`src/rtl/mac_v2_ctrl_if.sv`:
```
// Bundle between the tile scheduler and its surroundings: the start/done
// handshake with the top-level FSM, the enable/clear/status lines of one
// mac_v2 instance, the A/B tile-buffer read addresses and the valid/ready
// handshake towards writeback.
//   slave  : the scheduler (mac_v2_ctrl) side
//   master : the environment side (top FSM, MAC, buffers, writeback)
interface mac_v2_ctrl_if #(
  parameter int unsigned ADDR_WIDTH_A   = 8,
  parameter int unsigned ADDR_WIDTH_B   = 8,
  parameter int unsigned ADDR_WIDTH_OUT = 8
);
  logic                      start;
  logic                      busy;
  logic                      done;
  logic                      err_seq;
  logic                      mac_en;
  logic                      mac_reset_acc;
  logic                      systolic_finish;
  logic                      accumulator_done;
  logic [ADDR_WIDTH_A-1:0]   addr_a;
  logic [ADDR_WIDTH_B-1:0]   addr_b;
  logic                      out_valid;
  logic                      out_ready;
  logic [ADDR_WIDTH_OUT-1:0] out_addr;

  modport slave (
    input  start, systolic_finish, accumulator_done, out_ready,
    output busy, done, err_seq, mac_en, mac_reset_acc,
           addr_a, addr_b, out_valid, out_addr
  );

  modport master (
    output start, systolic_finish, accumulator_done, out_ready,
    input  busy, done, err_seq, mac_en, mac_reset_acc,
           addr_a, addr_b, out_valid, out_addr
  );
endinterface

```
`src/rtl/mac_v2_ctrl.sv`:
```
// Tile scheduler for the 2x2 systolic MAC (mac_v2).
// Walks every BLOCK_SIZE x BLOCK_SIZE output tile of C = A x B (i outer,
// j middle, k inner), drives mac_en / mac_reset_acc (active-low clear),
// generates A/B tile-buffer addresses and hands each finished tile to
// writeback through out_valid/out_ready.
// Ports:
//   clk  : clock, rising edge
//   rst  : asynchronous active-high reset
//   bus  : mac_v2_ctrl_if.slave (start, busy, done, err_seq, mac_en,
//          mac_reset_acc, systolic_finish, accumulator_done, addr_a,
//          addr_b, out_valid, out_ready, out_addr)
module mac_v2_ctrl #(
  parameter int unsigned ROW_A           = 4,
  parameter int unsigned INNER_DIMENSION = 64,
  parameter int unsigned COL_B           = 4,
  parameter int unsigned BLOCK_SIZE      = 2,
  parameter int unsigned ADDR_WIDTH_A    = 8,
  parameter int unsigned ADDR_WIDTH_B    = 8,
  parameter int unsigned ADDR_WIDTH_OUT  = 8
) (
  input logic          clk,
  input logic          rst,
  mac_v2_ctrl_if.slave bus
);

  localparam int unsigned NUM_I = ROW_A / BLOCK_SIZE;
  localparam int unsigned NUM_K = INNER_DIMENSION / BLOCK_SIZE;
  localparam int unsigned NUM_J = COL_B / BLOCK_SIZE;

  localparam int unsigned IW = (NUM_I > 1) ? $clog2(NUM_I) : 1;
  localparam int unsigned KW = (NUM_K > 1) ? $clog2(NUM_K) : 1;
  localparam int unsigned JW = (NUM_J > 1) ? $clog2(NUM_J) : 1;

  localparam logic [IW-1:0] I_LAST = IW'(NUM_I - 1);
  localparam logic [KW-1:0] K_LAST = KW'(NUM_K - 1);
  localparam logic [JW-1:0] J_LAST = JW'(NUM_J - 1);

  typedef enum logic [2:0] {
    IDLE,
    CLEAR,
    FEED,
    DRAIN,
    OUTPUT,
    DONE
  } state_e;

  state_e state_q, state_d;

  logic [IW-1:0] i_q, i_d;
  logic [KW-1:0] k_q, k_d;
  logic [JW-1:0] j_q, j_d;
  logic          err_q, err_d;

  logic                      mac_en_q;
  logic                      mac_reset_acc_q;
  logic                      busy_q;
  logic                      done_q;
  logic                      out_valid_q;
  logic [ADDR_WIDTH_A-1:0]   addr_a_q, addr_a_d;
  logic [ADDR_WIDTH_B-1:0]   addr_b_q, addr_b_d;
  logic [ADDR_WIDTH_OUT-1:0] out_addr_q, out_addr_d;

  logic last_chunk;
  logic last_tile;

  assign last_chunk = (k_q == K_LAST);
  assign last_tile  = (i_q == I_LAST) && (j_q == J_LAST);

  always_comb begin
    state_d = state_q;
    i_d     = i_q;
    j_d     = j_q;
    k_d     = k_q;
    err_d   = err_q;

    case (state_q)
      IDLE: begin
        i_d = '0;
        j_d = '0;
        k_d = '0;
        if (bus.start) begin
          err_d   = 1'b0;
          state_d = CLEAR;
        end
      end

      CLEAR: begin
        k_d     = '0;
        state_d = FEED;
      end

      FEED: begin
        // accumulator_done is only legal together with the last chunk's finish
        if (bus.accumulator_done && !(bus.systolic_finish && last_chunk)) begin
          err_d = 1'b1;
        end
        if (bus.systolic_finish) begin
          if (last_chunk) begin
            state_d = bus.accumulator_done ? OUTPUT : DRAIN;
          end else begin
            k_d = k_q + 1'b1;
          end
        end
      end

      DRAIN: begin
        if (bus.systolic_finish) begin
          err_d = 1'b1;
        end
        if (bus.accumulator_done) begin
          state_d = OUTPUT;
        end
      end

      OUTPUT: begin
        if (bus.systolic_finish) begin
          err_d = 1'b1;
        end
        // out_valid is high throughout OUTPUT, so out_ready alone completes it
        if (bus.out_ready) begin
          if (last_tile) begin
            state_d = DONE;
          end else begin
            state_d = CLEAR;
            if (j_q == J_LAST) begin
              j_d = '0;
              i_d = i_q + 1'b1;
            end else begin
              j_d = j_q + 1'b1;
            end
          end
        end
      end

      DONE: begin
        i_d     = '0;
        j_d     = '0;
        k_d     = '0;
        state_d = IDLE;
      end

      default: state_d = IDLE;
    endcase

    addr_a_d   = ADDR_WIDTH_A'(32'(i_d) * NUM_K + 32'(k_d));
    addr_b_d   = ADDR_WIDTH_B'(32'(j_d) * NUM_K + 32'(k_d));
    out_addr_d = ADDR_WIDTH_OUT'(32'(i_d) * NUM_J + 32'(j_d));
  end

  // Outputs are registered from the next-state values so each one is
  // aligned with the state it belongs to, without a decode after the flops.
  always_ff @(posedge clk or posedge rst) begin
    if (rst) begin
      state_q         <= IDLE;
      i_q             <= '0;
      j_q             <= '0;
      k_q             <= '0;
      err_q           <= 1'b0;
      mac_en_q        <= 1'b0;
      mac_reset_acc_q <= 1'b0;
      busy_q          <= 1'b0;
      done_q          <= 1'b0;
      out_valid_q     <= 1'b0;
      addr_a_q        <= '0;
      addr_b_q        <= '0;
      out_addr_q      <= '0;
    end else begin
      state_q         <= state_d;
      i_q             <= i_d;
      j_q             <= j_d;
      k_q             <= k_d;
      err_q           <= err_d;
      mac_en_q        <= (state_d == FEED);
      mac_reset_acc_q <= (state_d == FEED) || (state_d == DRAIN) || (state_d == OUTPUT);
      busy_q          <= (state_d != IDLE);
      done_q          <= (state_d == DONE);
      out_valid_q     <= (state_d == OUTPUT);
      addr_a_q        <= addr_a_d;
      addr_b_q        <= addr_b_d;
      out_addr_q      <= out_addr_d;
    end
  end

  assign bus.busy          = busy_q;
  assign bus.done          = done_q;
  assign bus.err_seq       = err_q;
  assign bus.mac_en        = mac_en_q;
  assign bus.mac_reset_acc = mac_reset_acc_q;
  assign bus.addr_a        = addr_a_q;
  assign bus.addr_b        = addr_b_q;
  assign bus.out_valid     = out_valid_q;
  assign bus.out_addr      = out_addr_q;

endmodule
```
`src/flat_wrapper.sv`:
```
// flat-port wrapper written by rule: the top's interface ports become plain ports
module mac_v2_ctrl_flat 
#(
  parameter int unsigned ROW_A           = 4,
  parameter int unsigned INNER_DIMENSION = 64,
  parameter int unsigned COL_B           = 4,
  parameter int unsigned BLOCK_SIZE      = 2,
  parameter int unsigned ADDR_WIDTH_A    = 8,
  parameter int unsigned ADDR_WIDTH_B    = 8,
  parameter int unsigned ADDR_WIDTH_OUT  = 8
)
  (clk, rst, bus_start, bus_systolic_finish, bus_accumulator_done, bus_out_ready, bus_busy, bus_done, bus_err_seq, bus_mac_en, bus_mac_reset_acc, bus_addr_a, bus_addr_b, bus_out_valid, bus_out_addr);
  mac_v2_ctrl_if #(.ADDR_WIDTH_A(ADDR_WIDTH_A), .ADDR_WIDTH_B(ADDR_WIDTH_B), .ADDR_WIDTH_OUT(ADDR_WIDTH_OUT)) bus_i ();
  input logic clk;
  input logic rst;
  input wire logic [$bits(bus_i.start)-1:0] bus_start;
  input wire logic [$bits(bus_i.systolic_finish)-1:0] bus_systolic_finish;
  input wire logic [$bits(bus_i.accumulator_done)-1:0] bus_accumulator_done;
  input wire logic [$bits(bus_i.out_ready)-1:0] bus_out_ready;
  output wire logic [$bits(bus_i.busy)-1:0] bus_busy;
  output wire logic [$bits(bus_i.done)-1:0] bus_done;
  output wire logic [$bits(bus_i.err_seq)-1:0] bus_err_seq;
  output wire logic [$bits(bus_i.mac_en)-1:0] bus_mac_en;
  output wire logic [$bits(bus_i.mac_reset_acc)-1:0] bus_mac_reset_acc;
  output wire logic [$bits(bus_i.addr_a)-1:0] bus_addr_a;
  output wire logic [$bits(bus_i.addr_b)-1:0] bus_addr_b;
  output wire logic [$bits(bus_i.out_valid)-1:0] bus_out_valid;
  output wire logic [$bits(bus_i.out_addr)-1:0] bus_out_addr;
  assign bus_i.start = bus_start;
  assign bus_i.systolic_finish = bus_systolic_finish;
  assign bus_i.accumulator_done = bus_accumulator_done;
  assign bus_i.out_ready = bus_out_ready;
  assign bus_busy = bus_i.busy;
  assign bus_done = bus_i.done;
  assign bus_err_seq = bus_i.err_seq;
  assign bus_mac_en = bus_i.mac_en;
  assign bus_mac_reset_acc = bus_i.mac_reset_acc;
  assign bus_addr_a = bus_i.addr_a;
  assign bus_addr_b = bus_i.addr_b;
  assign bus_out_valid = bus_i.out_valid;
  assign bus_out_addr = bus_i.out_addr;
  mac_v2_ctrl #(.ROW_A(ROW_A), .INNER_DIMENSION(INNER_DIMENSION), .COL_B(COL_B), .BLOCK_SIZE(BLOCK_SIZE), .ADDR_WIDTH_A(ADDR_WIDTH_A), .ADDR_WIDTH_B(ADDR_WIDTH_B), .ADDR_WIDTH_OUT(ADDR_WIDTH_OUT)) u_core (.clk(clk), .rst(rst), .bus(bus_i));
endmodule
```
`config.mk`:
```
export PLATFORM = ihp-sg13g2
export DESIGN_NAME = mac_v2_ctrl_flat
export DESIGN_NICKNAME = d
export VERILOG_FILES = /design/src/rtl/mac_v2_ctrl_if.sv /design/src/rtl/mac_v2_ctrl.sv /design/src/flat_wrapper.sv
export SDC_FILE = /design/constraint.sdc
export NUM_CORES = 1
export LEC_CHECK = 0
export ABC_CLOCK_PERIOD_IN_PS = 2100
export BUFFER_PORTS_ARGS = -buffer_cell sg13g2_buf_2
export CAP_MARGIN = 0
export CORE_ASPECT_RATIO = 0.75
export CORE_MARGIN = 20
export CORE_UTILIZATION = 30
export CTS_CLUSTER_DIAMETER = 150
export DETAILED_ROUTE_END_ITERATION = 8
export HOLD_SLACK_MARGIN = 0.05
export PLACE_DENSITY = 0.62
export SYNTH_ARGS = -nofsm -noshare
export SYNTH_HDL_FRONTEND = slang
export SYNTH_SLANG_ARGS = --single-unit
```
`constraint.sdc`:
```
create_clock -name clk -period 2.1 [get_ports clk]
set_clock_uncertainty 0.05 [all_clocks]
set_input_delay 0.315 -clock clk [delete_from_list [all_inputs] [get_ports clk]]
set_output_delay 0.315 -clock clk [all_outputs]
set_load 0.005 [all_outputs]
```
# Word level (Yosys, flattened, before mapping)
# Cells that the tools add are included.
# word_totals
latchBits	0
mem_bits_rw	0
input_bits	6
mem_bits_ro	0
memories	0
regBits	40
word_cells	68
# classes
add_sub_neg	6
reduce_logical	13
magnitude_cmp	0
div	0
bitwise	0
n_eq_ne	13
multipliers	0
muxes	23
n_shift	0
# op_table
op	count
$mux 3	7
$pmux 3 s5	1
$add 6x5->7	2
$eq 3x2->1 const B	4
$eq 3x3->1 const B	4
$mux 5	2
$pmux 5 s2	1
$mux 1	9
$reduce_bool 3->1	2
$add 5x1->5 const B	1
$eq 5x5->1 const B	1
$ne 2x1->1 const B	2
$pmux 1 s2	2
$reduce_and 4->1	1
$reduce_or 2->1	2
$add 2x1->3	1
$eq 3x1->1 const B	1
$logic_and 1x1->1	3
$logic_not 3->1	1
$pmux 1 s3	1
$reduce_or 3->1	1
$add 1x1->1 const B	2
$logic_or 1x1->1	2
$ne 2x2->1 const B	1
$logic_not 1->1	1

# Longest topological paths before layout
# Gate-level depths: netlist of run 1.
# depth
depth_word	7
ltp_mapped	5
depth_no_buf	4

# Least setup slack after synthesis of run 1
# OpenSTA, ideal clock, no wires.
# synth_path
kind	input-to-reg
startpoint	input bus_systolic_finish
endpoint	register u_core.mac_reset_acc_q (netlist: u_core.bus.mac_reset_acc)
required_ps	1918
setup_slack_ps	1042
path_buffers	1
setup_time_ps	132
stages	5
arrival_ps	876
path_cell_list	and4_1 > buf_8 > and4_1 > a221oi_1 > o21ai_1
# synth_between
elab_chain_len	5
# synth_lines
item	line_no	text
start, declared	flat_wrapper.sv:17	input wire logic [$bits(bus_i.systolic_finish)-1:0] bus_systolic_finish;
$mux 3 *	mac_v2_ctrl.sv:97	if (bus.systolic_finish) begin
$pmux 3 s5 *	mac_v2_ctrl.sv:76	case (state_q)
$eq 3x2->1	mac_v2_ctrl.sv:174	mac_reset_acc_q <= (state_d == FEED) || (state_d == DRAIN) || (state_d == OUTPUT);
$logic_or 1x1->1	mac_v2_ctrl.sv:174	
$logic_or 1x1->1 *	mac_v2_ctrl.sv:174	
end signal, assigned	mac_v2_ctrl.sv:174	
end, declared	mac_v2_ctrl.sv:55	logic mac_reset_acc_q;
# Every way passes the cells marked *; elsewhere a longest branch is shown, timed or not.
# A chain may end at the register's enable or synchronous reset.

# Final worst setup path of run 1
# layout_path
startpoint	register u_core.k_q[0]
endpoint	register u_core.mac_reset_acc_q (netlist: u_core.bus.mac_reset_acc)
# layout_between
elab_chain_len	7
# layout_lines
item	line_no	text
start, declared	mac_v2_ctrl.sv:50	logic [KW-1:0] k_q, k_d;
start signal, assigned	mac_v2_ctrl.sv:171	k_q <= k_d;
$eq 5x5->1 *	mac_v2_ctrl.sv:66	assign last_chunk = (k_q == K_LAST);
$mux 3 *	mac_v2_ctrl.sv:98	if (last_chunk) begin
$mux 3 *	mac_v2_ctrl.sv:97	
$pmux 3 s5 *	mac_v2_ctrl.sv:76	
$eq 3x2->1	mac_v2_ctrl.sv:174	
$logic_or 1x1->1	mac_v2_ctrl.sv:174	
$logic_or 1x1->1 *	mac_v2_ctrl.sv:174	
# Marks and branches as above.

==> summary.md, run 1 <==
| Metric | Value |
|---|---|
| Status | finished, final reports clean |
| Worst slew margin relative to its limit | 0.866 |
| Max Fclk | 913 MHz |
| Number of clock sinks | 16 |
| Initial antenna violation count | 0 |
| Total count of max-transition violations in the final report | 0 |
| Total die area | 13500 um2 |
| Slack of the worst reg-to-reg path | 1.00 ns |
| Die Width | 127 um |
| Post-detailed-route count of antenna-violating nets | 0 |
| Unrepaired setup endpoints after global routing | false |
| DR pass1 iterations | 3 |
| Lkg Pwr | 212 nW |
| Max-cap violations | 0 |
| Post-CTS Setup Inserts | 0 |
| Fin worst setup slack | 1.00 ns |
| Required time reported for the critical path endpoint | 2.10 ns |
| Share of Yosys cell area claimed by the top area cell type | 0.455 |
| Number of max-fanout violations in the final report | 0 |
| Part of the cycle the worst path needs | 0.522 |
| Port Buffer Count | 25 |
| IO Count | 36 |
| Master cell of the clock root buffer | buf_4 |
| Number of global-route vias before repair | 891 |
| Post-synthesis compound-gate area fraction | 0.157 |
| Total wire length | 3.59 mm |
| Gate count after technology mapping | 121 |
| Synth area leaders | dfrbpq_1 46%, buf_1 8.9%, o21ai_1 7.4% |
| Detailed Place HPWL | 2.85 mm |
| Endpoints failing setup | 0 |
| Share of cell area taken by muxes after synthesis | 0.0105 |
| Number of cells upsized or downsized after cts | 0 |
| Class of the tightest hold or removal check | reg -> reg |
| Peak ir drop on the vdd network | 2.41 mV |
| Number of design-rule violations left by the first detailed-router iteration | 88 |
| Number of well taps | 0 |
| Clock Path Buffers | 2 |
| Final estimated routing congestion in global placement | 0.491 |
| GRT Resource Usage Total | 0.0397 |
| Site row count | 16 |
| Worst R2R Start | u_core.k_q[0] |
| Total number of vias | 819 |
| Largest net degree at the start of global routing | 9 |
| CTS H-Tree Depth | 2 |
| Cell area after synthesis | 1720 um2 |
| Total of flip-flops plus latches after synthesis | 16 |
| Antenna diode count | 0 |
| Endpoint of the most critical setup path | u_core.bus.mac_reset_acc |
| Vias per cell | 5.73 |
| Final core utilization | 0.370 |
| Overflow left after global routing | 0 |
| Area fraction in and, or, nand and nor cells after synthesis | 0.237 |
| Number of remaining DRC errors | 0 |
| Synthesized area per cell | 14.2 um2 |
| Clock slew seen by the registers of the worst setup and hold paths | 0.04 ns |
| Top flip-flop cell by instance count after synthesis | dfrbpq_1 |
| Routed length per instance | 25.1 um |
| Fraction of layout instances using a drive strength above 1 | 0.231 |
| Post-CTS Hold Buffers | 0 |
| Setup Total Neg Slack | 0 ns |
| Critical Path End Type | flop |
| Startpoint of the lowest-slack hold path | u_core.bus.err_seq |
| Number of buffers created by CTS | 5 |
| Setup crit start kind | flop |
| Post-synthesis to final-layout area growth | 13.0% |
| Clock latency at the later pin of the worst-skew pair | 0.18 ns |
| Pre-CTS worst setup slack | 0.871 ns |
| WL Metal4 | 38 um |
| Placed instance count | 138 |
| Final Instance Count excl. Fillers | 143 |
| Count of nets after finishing | 151 |
| Filler Cells Inserted | 354 |
| Synth cell types | 28 |
| Critical Path Start | u_core.k_q[0] |
| Starting density of the core | 0.328 |
| Syn. warnings | 1 |
| Critical path arrival | 1.10 ns |
| Routed length on Metal3 | 1.77 mm |
| Shortest period the worst path allows | 1.10 ns |
| Share of the synthesized netlist area taken by xor and xnor gates | 0 |
| Area of the core | 5250 um2 |
| Clock tree from TritonCTS | done |
| Wire length on Metal2 | 1.78 mm |
| Final count of hold timing violations | 0 |
| Global-route wire length before repair | 5.73 mm |
| Worst Path Max Fanout | 8 |
| Setup Crit Path Kind | reg -> reg |
| Combinational family with the most area after synthesis | simple AND/OR/NAND/NOR gates |
| Die height | 106 um |
| Ratio of total power to cell area | 554 nW/um2 |
| Reg2Reg Capture Point | u_core.bus.mac_reset_acc |
| Share of synthesized area occupied by flip-flops and latches | 0.455 |
| Transition time at the pin with the least slew margin | 0.337 ns |
| Post-synth top area cell | dfrbpq_1 |
| Length in cells of the worst reg-to-reg path | 4 |
-- cells in the final DEF (no fill, tap or decap), types with 5 or more instances in the layout --
master    netlist  layout
nand2b_1        6       6
buf_4           0       5
buf_1          21       6
tielo           1      10
inv_1           9       9
o21ai_1        14      14
nor2_1         10      10
nand3_1         8       8
a22oi_1         6       6
nor2b_1         5       5
dfrbpq_1       16      16
buf_2           1      25
-- flip-flops by register name (all words and copies together) (netlist names) --
name	cells
u_core.bus.addr_b	1
u_core.bus.busy	1
u_core.bus.done	1
u_core.bus.err_seq	1
u_core.bus.mac_en	1
u_core.bus.mac_reset_acc	1
u_core.bus.out_addr	2
u_core.bus.out_valid	1
u_core.k_q	4
u_core.state_q	3
-- worst max-delay path, cell delays in order, from the launching register on --
cell	delay, ns
dfrbpq_1	0.25
and4_1	0.27
and4_1	0.19
a221oi_1	0.09
o21ai_1	0.11
-- per-stage QoR --
| step | hold slack [ns] | cell area (um2) | power [mW] |
|---|---|---|---|
| after floorplan | 0.254 | 1790 | 0.807 |
| after global placement | 0.271 | 1870 | 0.923 |
| after detailed placement | 0.269 | 1870 | 0.928 |
| after CTS | 0.291 | 1950 | 1.09 |
| after global routing | 0.332 | 1950 | 1.16 |
| final | 0.285 | 1950 | 1.08 |
-- cell usage after synthesis, types with 3 or more instances --
library cell	n
nor2b_1	5
buf_1	21
nand2_1	3
a21oi_1	4
dfrbpq_1	16
nor2_1	10
a22oi_1	6
nand3_1	8
o21ai_1	14
inv_1	9
nand2b_1	6
-- logic make-up (layout without fill, tap and decap cells) --
family	Yosys count	in the layout
buffers and inverters	32	45
flip-flops	16	16
AND/OR/NAND/NOR	44	44
other	1	10
multiplexers	1	1
AO/OA/AOI/OAI	27	27
-- report_power, final --
part | switching, mW | internal (mW) | total, mW
Sequential | 0.0523 | 0.539 | 0.591
Combinational | 0.188 | 0.139 | 0.328
Clock | 0.0718 | 0.0872 | 0.159
-- layer usage --
layer | part of all wire | vias up | GRT usage
Metal2 | 0.50 | 374 | 0.0957
Metal5 | 0 | - | 0
Metal4 | 0.011 | 0 | 0
Metal3 | 0.49 | 6 | 0.0667
Metal1 | - | 439 | -
-- worst min path at each step --
stage	slack [ns]	depth (start not counted)	to
after floorplan	0.25	2	u_core.bus.out_addr[1]
after global placement	0.27	2	u_core.bus.out_addr[1]
after detailed placement	0.27	2	u_core.bus.err_seq
after CTS	0.29	2	u_core.bus.err_seq
after global routing	0.33	2	u_core.bus.err_seq
final	0.29	2	u_core.bus.err_seq
-- final cells by class --
cell class	count	area (um2)	area share
Inverter	9	49.0	0.0252
Multi-Input combinational cell	72	697	0.358
Clock buffer	5	72.6	0.0373
Sequential cell	16	784	0.403
Timing Repair Buffer	31	270	0.139
Tie cell	10	72.6	0.0373
No activity file was read; power rests on OpenSTA's default activity.
==> inputs of run 2 (changes only) <==
--- a/config.mk
+++ b/config.mk
@@ -5,7 +5,7 @@
 export SDC_FILE = /design/constraint.sdc
 export NUM_CORES = 1
 export LEC_CHECK = 0
-export ABC_CLOCK_PERIOD_IN_PS = 2100
+export ABC_CLOCK_PERIOD_IN_PS = 1080
 export BUFFER_PORTS_ARGS = -buffer_cell sg13g2_buf_2
 export CAP_MARGIN = 0
 export CORE_ASPECT_RATIO = 0.75
==> constraint.sdc (replaced) <==
create_clock -name clk -period 1.08 [get_ports clk]
set_clock_uncertainty 0.05 [all_clocks]
set_input_delay 0.162 -clock clk [delete_from_list [all_inputs] [get_ports clk]]
set_output_delay 0.162 -clock clk [all_outputs]
set_load 0.005 [all_outputs]
==> run 2 against run 1 <==
  * Maximum frequency up 8.9%
  * Critical path depth up 1
  * Combinational power up 130%
  * Cell area up 6.5%
  * Die area unchanged
==> summary.md, run 2 (synthesized netlist as in run 1, its figures left out) <==
| Metric | Value |
|---|---|
| Ordered cell list for the critical path | and4_1, and4_1, a221oi_1, buf_2, o21ai_1 (was and4_1, and4_1, a221oi_1, o21ai_1) |
| Max reg flops | 4 (unchanged) |
| Count of nets after finishing | 165 (was 151) |
| Transition time at the pin with the least slew margin | 0.254 ns (was 0.337 ns) |
| Shortest period the worst path allows | 1.01 ns (was 1.10 ns) |
| CTS H-Tree Depth | 2 (unchanged) |
| Register ranked first by flip-flop count | u_core.k_q (unchanged) |
| Worst path slowest cell | and4_1 (unchanged) |
| Final Instance Count excl. Fillers | 157 (was 143) |
| Starting density of the core | 0.328 (unchanged) |
| Die height | 106 um (unchanged) |
| Final core utilization | 0.394 (was 0.370) |
| Worst slew margin relative to its limit | 0.899 (was 0.866) |
| Largest delay share family, worst path | simple AND/OR/NAND/NOR gates (unchanged) |
| Filler Cells Inserted | 352 (was 354) |
| Part of the cycle the worst path needs | 0.931 (was 0.522) |
| Slack of the worst reg-to-reg path | 0.07 ns (was 1.00 ns) |
| Commonest cells after routing, fill and taps aside | 26 x buf_2, 18 x buf_1, 16 x dfrbpq_1 (was 25 x buf_2, 16 x dfrbpq_1, 14 x o21ai_1) |
| Critical path arrival | 1.01 ns (was 1.10 ns) |
| Max-cap violations | 0 (unchanged) |
| Total wire length | 3.90 mm (was 3.59 mm) |
| Reg2Reg Capture Point | u_core.bus.mac_reset_acc (unchanged) |
| Area of the core | 5250 um2 (unchanged) |
| Worst R2R Start | u_core.k_q[1] (was u_core.k_q[0]) |
| Hold Path Stages | 4 (was 2) |
| Class of the tightest hold or removal check | in -> reg (was reg -> reg) |
| Initial antenna violation count | 0 (unchanged) |
| IO Count | 36 (unchanged) |
| Setup Crit Path Kind | reg -> reg (unchanged) |
| Delay contributed by the slowest stage of the critical path | 0.22 ns (was 0.27 ns) |
| Clock Path Buffers | 2 (unchanged) |
| Number of global-route vias before repair | 946 (was 891) |
| Post-CTS Hold Buffers | 0 (unchanged) |
| Status | finished, final reports clean (unchanged) |
| Clock slew seen by the registers of the worst setup and hold paths | 0.04 ns (about the same) |
| Site row count | 16 (unchanged) |
| Clock latency at the later pin of the worst-skew pair | 0.19 ns (was 0.18 ns) |
| Number of buffers and inverters on the critical path | 1 (was 0) |
| Vias per cell | 5.73 (about the same) |
| Terminating pin of the worst hold path | u_core.bus.out_addr[0] (was u_core.bus.err_seq) |
| Most common cell after layout, fill and taps aside | buf_2 (unchanged) |
| Number of buffers created by CTS | 5 (unchanged) |
| Cell type with the highest occurrence count on the critical path | and4_1 (unchanged) |
| Critical Path Start | u_core.k_q[1] (was u_core.k_q[0]) |
| Total die area | 13500 um2 (unchanged) |
| Total number of vias | 900 (was 819) |
| Post-detailed-route count of antenna-violating nets | 0 (unchanged) |
| Global-route Metal3 utilization | 0.0699 (was 0.0667) |
| Setup crit start kind | flop (unchanged) |
| Length in cells of the worst reg-to-reg path | 5 (was 4) |
| DR pass1 iterations | 4 (was 3) |
| Critical Path End Type | flop (unchanged) |
| Total count of max-transition violations in the final report | 0 (unchanged) |
| Global-route layer with the greatest usage | Metal2 (unchanged) |
| Worst Path Max Fanout | 5 (was 8) |
| Startpoint of the lowest-slack hold path | bus_out_ready (was u_core.bus.err_seq) |
| Final estimated routing congestion in global placement | 0.491 (about the same) |
| GRT Resource Usage Total | 0.0427 (was 0.0397) |
| Routed length per instance | 24.8 um (was 25.1 um) |
| Master cell of the clock root buffer | buf_4 (unchanged) |
| Number of design-rule violations left by the first detailed-router iteration | 76 (was 88) |
| Fraction of Metal4 tracks used by global routing | 0 (unchanged) |
| Wire length on Metal2 | 1.97 mm (was 1.78 mm) |
| WL Metal4 | 66 um (was 38 um) |
| Number of remaining DRC errors | 0 (unchanged) |
| Max Fclk | 994 MHz (was 913 MHz) |
| Ratio of total power to cell area | 1050 nW/um2 (was 554 nW/um2) |
| Lkg Pwr | 204 nW (was 212 nW) |
| Final count of hold timing violations | 0 (unchanged) |
| Endpoints failing setup | 0 (unchanged) |
| Peak ir drop on the vdd network | 9.65 mV (was 2.41 mV) |
| Placed instance count | 150 (was 138) |
| Detailed Place HPWL | 3.04 mm (was 2.85 mm) |
| Number of well taps | 0 (unchanged) |
| Largest net degree at the start of global routing | 9 (unchanged) |
| Routed length on Metal3 | 1.86 mm (was 1.77 mm) |
| Global-route wire length before repair | 6.08 mm (was 5.73 mm) |
| Die Width | 127 um (unchanged) |
| Clock tree from TritonCTS | done (unchanged) |
| Fraction of layout instances using a drive strength above 1 | 0.236 (was 0.231) |
| Required time reported for the critical path endpoint | 1.08 ns (was 2.10 ns) |
| Post-synthesis to final-layout area growth | 20.3% (was 13.0%) |
| Global-route track usage on Metal2 | 0.105 (was 0.0957) |
| Number of clock sinks | 16 (unchanged) |
| Antenna diode count | 0 (unchanged) |
| Overflow left after global routing | 0 (unchanged) |
| Port Buffer Count | 25 (unchanged) |
| Number of max-fanout violations in the final report | 0 (unchanged) |
## run 2: stage by stage
stage	setup WS [ns]	instance area [um2]	hold slack (ns)	setup TNS (ns)	power, mW
2_1_floorplan	0.0850	1790	0.254	0	1.57
3_5_place_dp	0.0468	1970	0.274	0	1.85
6_report	0.0741	2070	0.207	0	2.18
5_1_grt	-0.00708	2070	0.207	-0.00891	2.33
4_1_cts	0.0390	2040	0.200	0	2.17
3_3_place_gp	0.100	1970	0.275	0	1.84
## run 2: worst register-to-register path, stage delays in order (launching register included)
cell and delay [ns]:
dfrbpq_1 0.19, and4_1 0.22, and4_1 0.18, a221oi_1 0.04, buf_2 0.11, o21ai_1 0.09
## run 2: layout make-up
cell class	instances	area [um2]	area share
sequential	16	784	0.378
multi-input combinational	72	713	0.344
timing repair buffer	45	381	0.184
clock buffer	5	72.6	0.0350
tie	10	72.6	0.0350
inverter	9	49.0	0.0236
## run 2: timing repair
action | CTS | global route
setup buffers | 0 | 2
resized for setup | 0 | 2
setup endpoints to repair | 0 | 3
## run 2: worst max-delay path by stage
stage                               endpoint  depth (start not counted)
global route                 u_core.bus.busy                          4
finish              u_core.bus.mac_reset_acc                          5
detailed placement           u_core.bus.busy                          5
floorplan           u_core.bus.mac_reset_acc                          5
global placement    u_core.bus.mac_reset_acc                          5
CTS                            u_core.k_q[2]                          5
## run 2: per-layer routing
| metal | part of all wire | vias up |
|---|---|---|
| Metal3 | 0.48 | 13 |
| Metal5 | 0 | - |
| Metal4 | 0.017 | 0 |
| Metal2 | 0.51 | 416 |
| Metal1 | - | 471 |
## run 2: power breakdown
group	switching (mW)	internal (mW)	total, mW
Sequential	0.0744	1.05	1.12
Clock	0.138	0.169	0.307
Combinational	0.432	0.320	0.752
==> inputs of run 3 (changes only) <==
--- a/config.mk
+++ b/config.mk
@@ -15,6 +15,7 @@
 export DETAILED_ROUTE_END_ITERATION = 8
 export HOLD_SLACK_MARGIN = 0.05
 export PLACE_DENSITY = 0.62
+export RECOVER_POWER = 50
 export SYNTH_ARGS = -nofsm -noshare
 export SYNTH_HDL_FRONTEND = slang
 export SYNTH_SLANG_ARGS = --single-unit
==> run 3 against run 2 <==
  * Cell count stayed put
  * Die area unchanged
  * Via count is 0.22% lower
  * Utilization shrank 0.41 points
  * Global-route usage did not move
  * Critical path depth did not move
  * Routed wire length decreased by 0.92%
  * Worst hold slack hardly changed
  * Combinational power down 2%
  * Cell area is 1.1% lower
  * First-iteration DRC count increased by 5.3%
  * Count of clock-buffer cells in the layout is the same
  * Critical endpoint unchanged
  * Largest power group unchanged
  * Highest routed layer unchanged
==> summary.md, run 3 (synthesized netlist as in run 1, its figures left out) <==
| Metric | Value |
|---|---|
| Hold slack final | 0.207 ns (about the same) |
| Transition time at the pin with the least slew margin | 0.247 ns (was 0.254 ns) |
| Number of buffers created by CTS | 5 (unchanged) |
| Worst slew margin relative to its limit | 0.902 (was 0.899) |
| Shortest period the worst path allows | 1.01 ns (about the same) |
| Total die area | 13500 um2 (unchanged) |
| Site row count | 16 (unchanged) |
| Total Power | 2.16 mW (was 2.18 mW) |
| Post-detailed-route count of antenna-violating nets | 0 (unchanged) |
| IO Count | 36 (unchanged) |
| CTS H-Tree Depth | 2 (unchanged) |
| Worst Path Max Fanout | 5 (unchanged) |
| Number of global-route vias before repair | 946 (unchanged) |
| Fraction of layout instances using a drive strength above 1 | 0.178 (was 0.236) |
| Endpoints failing setup | 0 (unchanged) |
| Clock Path Buffers | 2 (unchanged) |
| Area of the multi-input gates | 713 um2 (unchanged) |
| Port Buffer Count | 25 (unchanged) |
| Part of the cycle the worst path needs | 0.932 (was 0.931) |
| Final Instance Count excl. Fillers | 157 (unchanged) |
| Final estimated routing congestion in global placement | 0.491 (unchanged) |
| Register ranked first by flip-flop count | u_core.k_q (unchanged) |
| Post-CTS Hold Buffers | 0 (unchanged) |
| Clock latency at the later pin of the worst-skew pair | 0.19 ns (about the same) |
| Total number of vias | 898 (was 900) |
| Count of nets after finishing | 165 (unchanged) |
| Number of design-rule violations left by the first detailed-router iteration | 80 (was 76) |
| DR pass1 iterations | 4 (unchanged) |
| Filler Cells Inserted | 350 (was 352) |
| Master cell of the clock root buffer | buf_4 (unchanged) |
| Most common cell after layout, fill and taps aside | buf_1 (was buf_2) |
| Required time reported for the critical path endpoint | 1.09 ns (was 1.08 ns) |
| Final core utilization | 0.390 (was 0.394) |
| Die Width | 127 um (unchanged) |
| Clock tree from TritonCTS | done (unchanged) |
| Setup Crit Path Kind | reg -> reg (unchanged) |
| Die height | 106 um (unchanged) |
| Number of remaining DRC errors | 0 (unchanged) |
| Number of clock sinks | 16 (unchanged) |
| Max Fclk | 993 MHz (was 994 MHz) |
| Total wire length | 3.86 mm (was 3.90 mm) |
| Status | finished, final reports clean (unchanged) |
| Starting density of the core | 0.328 (unchanged) |
| Max-cap violations | 0 (unchanged) |
| Post-synthesis to final-layout area growth | 19.1% (was 20.3%) |
| Lkg Pwr | 205 nW (was 204 nW) |
| Area taken by flip-flops and latches | 784 um2 (unchanged) |
| Number of well taps | 0 (unchanged) |
| Vias per cell | 5.72 (was 5.73) |
| Critical path arrival | 1.01 ns (about the same) |
| Largest net degree at the start of global routing | 9 (unchanged) |
| Commonest cells after routing, fill and taps aside | 27 x buf_1, 18 x buf_2, 16 x dfrbpq_1 (was 26 x buf_2, 18 x buf_1, 16 x dfrbpq_1) |
| Ratio of total power to cell area | 1060 nW/um2 (was 1050 nW/um2) |
| Antenna diode count | 0 (unchanged) |
| Critical Path End Type | flop (unchanged) |
| Initial antenna violation count | 0 (unchanged) |
| Overflow left after global routing | 0 (unchanged) |
| Placed instance count | 150 (unchanged) |
| Total count of max-transition violations in the final report | 0 (unchanged) |
| Area of the core | 5250 um2 (unchanged) |
| Number of max-fanout violations in the final report | 0 (unchanged) |
| Setup crit start kind | flop (unchanged) |
| GRT Resource Usage Total | 0.0427 (unchanged) |
| Global-route wire length before repair | 6.08 mm (unchanged) |
| Detailed Place HPWL | 3.04 mm (unchanged) |
| Peak ir drop on the vdd network | 9.63 mV (was 9.65 mV) |
| Class of the tightest hold or removal check | in -> reg (unchanged) |
| Clock slew seen by the registers of the worst setup and hold paths | 0.04 ns (about the same) |
| Final count of hold timing violations | 0 (unchanged) |
| Max reg flops | 4 (unchanged) |
| Routed length per instance | 24.6 um (was 24.8 um) |
==> run 3: cell types whose count changed in the layout (fill, tap and decap cells not counted) <==
cell,change
buf_4,-1
buf_2,-8
buf_1,+9
==> run 3: metrics by stage <==
| step | instance area, um2 | setup slack [ns] | TNS [ns] |
|---|---|---|---|
| 3_5_place_dp | 1970 | 0.0468 | 0 |
| 3_3_place_gp | 1970 | 0.100 | 0 |
| 6_report | 2050 | 0.0732 | 0 |
| 5_1_grt | 2050 | -0.00708 | -0.00891 |
| 2_1_floorplan | 1790 | 0.0850 | 0 |
| 4_1_cts | 2040 | 0.0390 | 0 |
==> run 3: repair_timing <==
item / CTS / global route
setup endpoints to repair: 0 / 3
resized for setup: 0 / 2
setup buffers: 0 / 2
==> run 3: layout make-up <==
| cell class | instances | area share |
|---|---|---|
| Multi-Input combinational cell | 72 | 0.348 |
| Tie cell | 10 | 0.0354 |
| Inverter | 9 | 0.0239 |
| Timing Repair Buffer | 45 | 0.175 |
| Clock buffer | 5 | 0.0354 |
| Sequential cell | 16 | 0.382 |
==> run 3: worst paths after layout <==
kind / startpoint / end / slack (ns) / cells after the start
max: u_core.k_q[1] / u_core.bus.mac_reset_acc / 0.07 / 5
min: bus_out_ready / u_core.bus.out_addr[0] / 0.21 / 4
max reg2reg: u_core.k_q[1] / u_core.bus.mac_reset_acc / 0.07 / 5
min reg2reg: u_core.bus.err_seq / u_core.bus.err_seq / 0.28 / 2
max in group asynchronous: rst / u_core.bus.mac_reset_acc / 0.39 / 3
min in group asynchronous: rst / u_core.k_q[3] / 0.34 / 2
==> run 3: per-layer routing <==
metal / GRT usage / vias up / wire length [um]
Metal5: 0 / - / 0
Metal3: 0.0699 / 8 / 1850
Metal1: - / 472 / -
Metal2: 0.105 / 418 / 1970
Metal4: 0 / 0 / 50
==> run 3: where the power goes <==
group          internal, mW  switching, mW  total, mW
clock                 0.169          0.138      0.308
combinational         0.303          0.432      0.735
sequential             1.05         0.0728       1.12
total                  1.52          0.643       2.16
==> run 3: critical path, cell delays in order (launching register included) <==
cell	delay [ns]
dfrbpq_1	0.19
and4_1	0.22
and4_1	0.19
a221oi_1	0.04
buf_2	0.11
o21ai_1	0.08
